File: src/rtl/instr_sequencer.sv
// rtl/instr_sequencer.sv - multi-cycle instruction sequencer with shared memory port and stack pointer
module instr_sequencer #(
  parameter int              SP_W    = 8,
  parameter logic [SP_W-1:0] SP_INIT = 8'hFF
) (
  input  logic            clk,
  input  logic            reset,
  input  logic            start,
  input  logic            halt_i,
  input  logic            mem_read_i,
  input  logic            mem_write_i,
  input  logic            push_i,
  input  logic            pop_i,
  input  logic            reg_write_i,
  input  logic            pc_src_i,
  input  logic            mem_ready,
  output logic            mem_req,
  output logic            mem_we,
  output logic [1:0]      mem_addr_sel,
  output logic [SP_W-1:0] stk_addr,
  output logic            ir_load,
  output logic            pc_load,
  output logic [1:0]      pc_sel,
  output logic            reg_we,
  output logic [SP_W-1:0] sp,
  output logic            halted,
  output logic            fault,
  output logic [2:0]      state
);

  typedef enum logic [2:0] {
    S_IDLE   = 3'd0,
    S_FETCH  = 3'd1,
    S_DECODE = 3'd2,
    S_EXEC   = 3'd3,
    S_MEM    = 3'd4,
    S_WB     = 3'd5,
    S_HALT   = 3'd6,
    S_FAULT  = 3'd7
  } state_t;

  localparam logic [1:0] SEL_PC  = 2'b00;
  localparam logic [1:0] SEL_ALU = 2'b01;
  localparam logic [1:0] SEL_STK = 2'b10;

  localparam logic [1:0] PC_INC = 2'b00;
  localparam logic [1:0] PC_TGT = 2'b01;
  localparam logic [1:0] PC_RET = 2'b10;

  state_t          state_q;
  logic [SP_W-1:0] sp_q;

  // Operation captured in EXEC so MEM does not depend on the decoder holding its levels.
  logic op_load;
  logic op_store;
  logic op_push;
  logic op_pop;

  logic [2:0] op_cnt;
  logic       exec_illegal;
  logic       exec_overflow;
  logic       exec_underflow;
  logic       exec_fault;
  logic       exec_mem;

  assign state    = state_q;
  assign sp       = sp_q;
  // Push writes at sp then decrements; pop increments then reads, hence sp+1.
  assign stk_addr = op_push ? sp_q : sp_q + 1'b1;

  assign op_cnt         = {2'b00, mem_read_i} + {2'b00, mem_write_i} + {2'b00, push_i} + {2'b00, pop_i};
  assign exec_illegal   = (op_cnt > 3'd1);
  assign exec_overflow  = push_i && (sp_q == '0);
  assign exec_underflow = pop_i && (sp_q == SP_INIT);
  assign exec_fault     = exec_illegal || exec_overflow || exec_underflow;
  assign exec_mem       = mem_read_i || mem_write_i || push_i || pop_i;

  // Sequencer state, stack pointer and registered memory-port controls.
  always_ff @(posedge clk or negedge reset) begin
    if (!reset) begin
      state_q      <= S_IDLE;
      sp_q         <= SP_INIT;
      mem_req      <= 1'b0;
      mem_we       <= 1'b0;
      mem_addr_sel <= SEL_PC;
      halted       <= 1'b0;
      fault        <= 1'b0;
      op_load      <= 1'b0;
      op_store     <= 1'b0;
      op_push      <= 1'b0;
      op_pop       <= 1'b0;
    end else begin
      case (state_q)
        S_IDLE: begin
          if (start) begin
            state_q      <= S_FETCH;
            mem_req      <= 1'b1;
            mem_we       <= 1'b0;
            mem_addr_sel <= SEL_PC;
          end
        end
        S_FETCH: begin
          if (mem_ready) begin
            state_q <= S_DECODE;
            mem_req <= 1'b0;
          end
        end
        S_DECODE: begin
          if (halt_i) begin
            state_q <= S_HALT;
            halted  <= 1'b1;
          end else begin
            state_q <= S_EXEC;
          end
        end
        S_EXEC: begin
          op_load  <= mem_read_i;
          op_store <= mem_write_i;
          op_push  <= push_i;
          op_pop   <= pop_i;
          if (exec_fault) begin
            state_q <= S_FAULT;
            fault   <= 1'b1;
          end else if (exec_mem) begin
            state_q      <= S_MEM;
            mem_req      <= 1'b1;
            mem_we       <= mem_write_i || push_i;
            mem_addr_sel <= (push_i || pop_i) ? SEL_STK : SEL_ALU;
          end else if (reg_write_i) begin
            state_q <= S_WB;
          end else begin
            state_q      <= S_FETCH;
            mem_req      <= 1'b1;
            mem_we       <= 1'b0;
            mem_addr_sel <= SEL_PC;
          end
        end
        S_MEM: begin
          if (mem_ready) begin
            mem_we       <= 1'b0;
            mem_addr_sel <= SEL_PC;
            if (op_load) begin
              state_q <= S_WB;
              mem_req <= 1'b0;
            end else begin
              if (op_push) sp_q <= sp_q - 1'b1;
              if (op_pop)  sp_q <= sp_q + 1'b1;
              state_q <= S_FETCH;
              mem_req <= 1'b1;
            end
          end
        end
        S_WB: begin
          state_q      <= S_FETCH;
          mem_req      <= 1'b1;
          mem_we       <= 1'b0;
          mem_addr_sel <= SEL_PC;
        end
        S_HALT: begin
          state_q <= S_HALT;
        end
        default: begin
          state_q <= S_FAULT;
          mem_req <= 1'b0;
          fault   <= 1'b1;
        end
      endcase
    end
  end

  // One-cycle strobes decoded in the cycle of the handshake/decision so the IR, PC
  // and register file capture while the memory data and next-PC select are valid.
  always_comb begin
    ir_load = 1'b0;
    pc_load = 1'b0;
    pc_sel  = PC_INC;
    reg_we  = 1'b0;
    case (state_q)
      S_FETCH: ir_load = mem_ready;
      S_EXEC: begin
        if (!exec_fault && !exec_mem && !reg_write_i) begin
          pc_load = 1'b1;
          pc_sel  = pc_src_i ? PC_TGT : PC_INC;
        end
      end
      S_MEM: begin
        if (mem_ready && !op_load) begin
          pc_load = 1'b1;
          if (op_push)     pc_sel = PC_TGT;
          else if (op_pop) pc_sel = PC_RET;
          else             pc_sel = PC_INC;
        end
      end
      S_WB: begin
        reg_we  = 1'b1;
        pc_load = 1'b1;
      end
      default: ;
    endcase
  end

endmodule

File: config.mk
export PLATFORM = ihp-sg13g2
export DESIGN_NAME = instr_sequencer
export DESIGN_NICKNAME = d
export VERILOG_FILES = /design/src/rtl/instr_sequencer.sv
export SDC_FILE = /design/constraint.sdc
export NUM_CORES = 1
export LEC_CHECK = 0
export ABC_AREA = 1
export BUFFER_PORTS_ARGS = -buffer_cell sg13g2_buf_2
export CAP_MARGIN = 20
export CORE_MARGIN = 35
export CORE_UTILIZATION = 59
export CTS_BUF_LIST = sg13g2_buf_8
export CTS_CLUSTER_SIZE = 6
export DETAILED_ROUTE_END_ITERATION = 8
export PLACE_DENSITY = 0.89
export SYNTH_ARGS = -nofsm -noshare
export SYNTH_HDL_FRONTEND = slang
export SYNTH_SLANG_ARGS = --single-unit
File: constraint.sdc
create_clock -name clk -period 2.86 [get_ports clk]
set_input_delay 0.572 -clock clk [delete_from_list [all_inputs] [get_ports clk]]
set_output_delay 0.572 -clock clk [all_outputs]
set_load 0.02 [all_outputs]
==> results.tsv, run 1 <==
metric	value	unit
Hold Path Origin	halted	
status	finished, final reports clean	
Pre-Repair DR Iteration Count	4	
R2R setup slack	1.16	ns
initial antenna violation count	0	
DRC violations left	0	
Setup Fix Bufs, Post-CTS	0	
CTS max path bufs	2	
Root Driver	buf_8	
Hold WC Path Type	flop to flop	
Core Util, Final	75.7	%
Synth Instances	187	
sequential share of power	39.8	%
Worst R2R Start	state[2]	
Die W	134	microns
DR WL Metal4	225	microns
number of global-route vias before repair	1365	
IO buf count	40	
share of cells above drive strength 1	22.1	%
endpoints failing hold	0	
Int Pwr	0.936	mW
final-report setup violation count	0	
Clk network pwr share	13.0	%
I/O Pins	41	
maximum clock rate	520	MHz
Hold Path Sink	halted	
top cell type's share of synthesized area	40.3	%
Critical Path Fanout Max	5	
Worst Path Required	2.29	ns
synthesized flop and latch total	20	
largest area contributor in the netlist	dfrbpq_1	
sequential-to-total area share from yosys stat	40.3	%
Max IR drop VDD	4990	uV
endpoint class of the critical path	output port	
# nets final	248	
worst r2r path cells	10	
Avg WL per Cell	25.1	microns
Remaining Overflow, GRT	0	
CTS sink count	20	
skew final	0.00224	ns
switch share	39.0	%
cts hold-fix bufs	0	
setup TNS	0	ns
Die Area	0.0180	sq mm
synth top area cells	dfrbpq_1 40%, nand2_1 10%, o21ai_1 9.3%, inv_1 5.2%, nor2_1 5.1%	
Cell Area, Synth	0.00243	sq mm
Power Dens Cells	525	mW/mm^2
GPL Wtd Cong	0.558	
slew at the pin closest to its max-slew limit	0.232	ns
largest net degree at the start of global routing	9	
post-layout min period	1.92	ns
Slew HR	90.7	%
worst skew pair latency	0.14	ns
Combinational Power Share	47.2	%
Num CTS Buffers	5	
DR vias	1434	
max-fanout violation count	0	
Syn Area/Cell	13.0	sq um
first-pass GRT wire length	9060	microns
max FFs per register	8	
PostCTS Resize Cnt	0	
DP HPWL	4910	microns
CTS tree	done	
Initial DRC Count	115	
Slew Limit Fails	0	
Yosys cell types	27	
# rows	16	
Leak	75.2	nW
MaxCap Viol Count	0	
gr usage total	4.52	%
n_diodes	0	
wire length on Metal2	3070	microns
Initial Utilization	62.9	%
routed wire length	5900	microns
Hold Path Depth	1	
Mapped Nets	198	
Tapcells	0	
RSZ-0062 raised after global routing	false	
die height	134	microns
Reg clk slew, reported paths	0.03	ns
Crit Path Class	flop to output port	
Layout area overhead	20.3	%
Fill cells	187	
Ys Warns	1	
R2R Path End	sp[2]	
Setup crit start kind	flop	
DR vias/cell	6.10	
H-tree depth	2	
Final period util	67.2	%
Worst Path Arrival	1.35	ns
core region area	0.00386	sq mm
antenna viol nets, final	0	
Metal3 wire len	2610	microns
total chip power	1.53	mW
Switch Pwr	0.599	mW
through the flow:
stage,hold slack [ns],setup slack (ns),cell area (sq um),std cells
2_1_floorplan,0.310,1.21,2430,187
3_3_place_gp,0.272,1.06,2810,230
3_5_place_dp,0.279,1.04,2810,230
4_1_cts,0.287,0.938,2920,235
5_1_grt,0.317,0.794,2920,235
6_report,0.286,0.937,2920,235
power groups by stage:
stage | clock, mW | sequential, mW | combinational, mW
global route | 0.214 | 0.621 | 0.805
finish | 0.199 | 0.611 | 0.724
detailed placement | 0 | 0.612 | 0.735
floorplan | 0 | 0.614 | 0.467
CTS | 0.204 | 0.610 | 0.738
global placement | 0 | 0.605 | 0.716
cells in the mapped netlist:
master	number
buf_4	1
nand4_1	4
mux2_1	1
buf_1	2
dfrbpq_1	20
nor4_1	2
nand2b_1	5
nand3b_1	2
nand2_1	34
a21o_1	4
xnor2_1	7
nand3_1	9
inv_1	23
xor2_1	1
nand2_2	2
nor3_1	8
a21oi_1	6
o21ai_1	25
nor3_2	1
and2_1	2
inv_2	2
nor2b_1	3
nor2_2	2
a22oi_1	1
buf_2	1
a221oi_1	2
nor2_1	17
cells by family (layout without fill, tap and decap cells):
| kind of cell | after synthesis | count (layout) | synth area share [%] |
|---|---|---|---|
| xor gates and xnor gates | 8 | 8 | 4.78 |
| DFF | 20 | 20 | 40.3 |
| buffers and inverters | 29 | 77 | 7.32 |
| AOI/OAI and AO/OA | 38 | 38 | 15.3 |
| and+or+nand+nor | 91 | 91 | 31.5 |
| muxes | 1 | 1 | 0.747 |
routing by layer:
layer   track usage [%]  vias to the layer above  share of wire (%)
Metal4                0                        0                3.8
Metal1                -                      734                  -
Metal2             11.5                      649                 52
Metal5                0                        -                  0
Metal3             7.03                       51                 44
worst max path at each step:
stage | end | cells past startpoint | slack (ns) | start
floorplan | pc_sel[0] | 4 | 1.21 | push_i
global placement | pc_sel[0] | 6 | 1.06 | push_i
detailed placement | pc_sel[0] | 6 | 1.04 | push_i
CTS | stk_addr[7] | 8 | 0.94 | sp[0]
global route | stk_addr[7] | 8 | 0.79 | sp[0]
finish | stk_addr[7] | 8 | 0.94 | sp[0]
critical path: stages, from the launching register on:
cell and delay (ns):
dfrbpq_1 0.22, nor2_2 0.12, nand3_1 0.21, nor3_2 0.19, nand3_1 0.16, nor2b_1 0.12
nand2_1 0.04, o21ai_1 0.05, buf_2 0.11
cell usage in the layout (no fill, tap or decap):
cell type	netlist	routed
a21o_1	4	4
a21oi_1	6	6
a221oi_1	2	2
a22oi_1	1	1
and2_1	2	2
buf_1	2	7
buf_2	1	40
buf_8	0	5
dfrbpq_1	20	20
inv_1	23	23
inv_2	2	2
mux2_1	1	1
nand2_1	34	34
nand2_2	2	2
nand2b_1	5	5
nand3_1	9	9
nand3b_1	2	2
nand4_1	4	4
nor2_1	17	17
nor2_2	2	2
nor2b_1	3	3
nor3_1	8	8
nor3_2	1	1
nor4_1	2	2
o21ai_1	25	25
xnor2_1	7	7
xor2_1	1	1
layout make-up:
cell class	instances	area (sq um)	share of cell area (%)
multi-input combinational	138	1270	43.5
sequential	20	980	33.5
timing repair buffer	47	414	14.2
inverter	25	140	4.78
clock buffer	5	118	4.03
Power figures use the tool's default switching activity.
==> run 2, diff against run 1 <==
--- a/config.mk
+++ b/config.mk
@@ -5,15 +5,15 @@
 export SDC_FILE = /design/constraint.sdc
 export NUM_CORES = 1
 export LEC_CHECK = 0
-export ABC_AREA = 1
+export ABC_AREA = 0
 export BUFFER_PORTS_ARGS = -buffer_cell sg13g2_buf_2
 export CAP_MARGIN = 20
 export CORE_MARGIN = 35
-export CORE_UTILIZATION = 59
+export CORE_UTILIZATION = 50
 export CTS_BUF_LIST = sg13g2_buf_8
 export CTS_CLUSTER_SIZE = 6
 export DETAILED_ROUTE_END_ITERATION = 8
-export PLACE_DENSITY = 0.89
+export PLACE_DENSITY = 0.79
 export SYNTH_ARGS = -nofsm -noshare
 export SYNTH_HDL_FRONTEND = slang
 export SYNTH_SLANG_ARGS = --single-unit
==> constraint.sdc (replaced) <==
create_clock -name clk -period 1.6 [get_ports clk]
set_input_delay 0.32 -clock clk [delete_from_list [all_inputs] [get_ports clk]]
set_output_delay 0.32 -clock clk [all_outputs]
set_load 0.02 [all_outputs]
==> run 2 against run 1 <==
  * Combinational power up 51%
  * Via count down 2.4%
  * Hold slack worse by 0.0034 ns
  * Die area up 11%
  * Setup slack worse by 0.80 ns
  * Sequential cell count unchanged
  * Critical endpoint is now pc_sel[0]
==> results.tsv, run 2 <==
metric	value	unit	change
worst slack at placement	0.156	ns	-0.883 ns
Worst Path Arrival	1.14	ns	-0.21 ns
DR vias	1399		-2.4%
worst skew pair latency	0.14	ns	about the same
Hold Path Depth	1		unchanged
area post-placement	0.00288	sq mm	+2.7%
largest net degree at the start of global routing	9		unchanged
worst r2r path cells	6		-4
GPL Wtd Cong	0.504		-9.6%
routed wire length	6250	microns	+5.9%
initial antenna violation count	0		unchanged
Post-Layout Cell Count	223		-5.1%
Max IR drop VDD	4890	uV	-2.1%
I/O Pins	41		unchanged
MaxCap Viol Count	0		unchanged
gr usage total	4.35	%	-0.17 points
synth top area cells	dfrbpq_1 39%, xnor2_1 7.5%, o21ai_1 5.0%, nand2_1 4.3%, nor2_1 4.0%		
worst stage delay on the critical path	0.22	ns	about the same
Num CTS Buffers	5		unchanged
Die W	141	microns	+5.1%
cts hold-fix bufs	0		unchanged
core region area	0.00480	sq mm	+24%
final-report setup violation count	0		unchanged
Worst Path Required	1.28	ns	-1.01 ns
Final period util	91.5	%	
Setup Fix Bufs, Post-CTS	0		unchanged
commonest non-fill, non-tap cells in the layout	40 x buf_2, 20 x dfrbpq_1, 15 x inv_1, 15 x nand2_1		
most common cell after layout, fill and taps aside	buf_2		
worst hold slack	0.282	ns	-0.00339 ns
PostCTS Resize Cnt	0		unchanged
Critical Path Fanout Max	8		+3
Synth Instances	173		-7.5%
fin area	0.00300	sq mm	+2.6%
DR vias/cell	6.27		+2.8%
Syn Area/Cell	14.6	sq um	+12%
DP HPWL	5090	microns	+3.7%
CTS max path bufs	2		unchanged
status	finished, final reports clean		
CTS tree	done		
slew at the pin closest to its max-slew limit	0.301	ns	+0.0683 ns
Pre-Repair DR Iteration Count	4		unchanged
Tapcells	0		unchanged
largest area contributor in the netlist	dfrbpq_1		
Fill cells	267		+43%
Hold WC Path Type	flop to flop		
Mapped Nets	184		-7.1%
# nets final	236		-4.8%
most frequent CP cell	buf_2		
synthesized flop and latch total	20		unchanged
Slew HR	88.0	%	-2.7 points
Remaining Overflow, GRT	0		unchanged
predominant post-synthesis flop cell	dfrbpq_1		
maximum clock rate	683	MHz	
Initial Utilization	52.6	%	-10 points
R2R Path End	mem_req		
share of cells above drive strength 1	23.3	%	+1.2 points
R2R setup slack	0.33	ns	-0.83 ns
Power Dens Cells	843	mW/mm^2	+60%
setup ws final	0.136	ns	-0.801 ns
Hold Path Origin	fault		
Avg WL per Cell	28.0	microns	+12%
Synth top cells by count	20 x dfrbpq_1, 15 x inv_1, 15 x nand2_1		
CTS sink count	20		unchanged
Metal3 wire len	2600	microns	-0.50%
first-pass GRT wire length	9500	microns	+4.9%
Root Driver	buf_8		
max-fanout violation count	0		unchanged
Crit Path Class	primary input to output port		
CP cell instances	buf_2 -> nor4_1 -> nor2b_1 -> nand3_1 -> o21ai_1 -> buf_2		
RSZ-0062 raised after global routing	false		
max FFs per register	8		unchanged
top cell type's share of synthesized area	38.8	%	-1.5 points
Die Area	0.0199	sq mm	+11%
H-tree depth	2		unchanged
sequential-to-total area share from yosys stat	38.8	%	-1.5 points
n_diodes	0		unchanged
setup TNS	0	ns	unchanged
endpoint class of the critical path	output port		
skew final	0.00192	ns	-0.000322 ns
placed cells	218		-5.2%
post-layout min period	1.46	ns	
antenna viol nets, final	0		unchanged
Reg clk slew, reported paths	0.03	ns	about the same
DRC violations left	0		unchanged
most common cell in the netlist	dfrbpq_1		
die height	141	microns	+5.1%
Ys Warns	1		unchanged
Yosys cell types	33		+22%
number of global-route vias before repair	1348		-1.2%
Leak	128	nW	+71%
Worst R2R Start	state[2]		
# rows	18		+2
DR WL Metal4	197	microns	-12%
endpoints failing hold	0		unchanged
Hold Path Sink	fault		
Setup crit start kind	primary input		
IO buf count	40		unchanged
wire length on Metal2	3450	microns	+13%
Initial DRC Count	106		-7.8%
Layout area overhead	18.8	%	
CP max stage cell	nor2b_1		
Slew Limit Fails	0		unchanged
DR top layer	Metal4		
Cell Area, Synth	0.00252	sq mm	+3.9%
## run 2: cell count changes in the layout (fill, tap and decap cells not counted), moves of 4 or more
cell     change
a21oi_1      +4
buf_1        +4
inv_1        -8
mux2_1       +4
nand2_1     -19
nor2b_1      +4
o21ai_1     -11
xnor2_1      +6
## run 2: cell type report
class | count | area [sq um] | area share (%)
Inverter | 15 | 81.6 | 2.72
Sequential cell | 20 | 980 | 32.7
Multi-Input combinational cell | 132 | 1380 | 45.9
Clock buffer | 5 | 118 | 3.93
Timing Repair Buffer | 51 | 443 | 14.8
## run 2: critical path: cells and delay by family
| family | cells | cell delay (ns) |
|---|---|---|
| AND/OR/NAND/NOR | 3 | 0.55 |
| buffers and inverters | 2 | 0.23 |
| AO/OA/AOI/OAI | 1 | 0.05 |
## run 2: layer usage
metal | vias to the layer above | global-route usage, %
Metal3 | 49 | 6.40
Metal2 | 642 | 11.5
Metal4 | 0 | 0.0225
Metal5 | - | 0
Metal1 | 708 | -
## run 2: how the worst max path moves through the flow
stage / startpoint / to / slack, ns / cells after the start
after detailed placement: mem_read_i / pc_sel[0] / 0.16 / 6
final: mem_read_i / pc_sel[0] / 0.14 / 6
after global placement: mem_read_i / pc_sel[0] / 0.19 / 6
after floorplan: state[2] / pc_sel[1] / 0.29 / 5
after CTS: sp[5] / stk_addr[7] / 0.13 / 5
after global routing: sp[5] / stk_addr[7] / 0.04 / 5
## run 2: cell families after synthesis
logic type	share of synthesized area, %
flops	38.8
compound gates	13.2
xor+xnor	8.63
buf+inv	6.61
mux	3.59
simple gates	29.1
## run 2: report_power, final
part / internal [mW] / switching, mW / total (mW)
Combinational: 0.453 / 0.641 / 1.09
Sequential: 0.922 / 0.150 / 1.07
Clock: 0.230 / 0.131 / 0.361
Total: 1.60 / 0.923 / 2.53
## run 2: through the flow
| step | total power, mW | utilization, % |
|---|---|---|
| after floorplan | 1.81 | - |
| after global placement | 2.15 | 60.0 |
| after detailed placement | 2.18 | 60.0 |
| after CTS | 2.55 | 62.5 |
| after global routing | 2.69 | 62.5 |
| final | 2.53 | 62.5 |
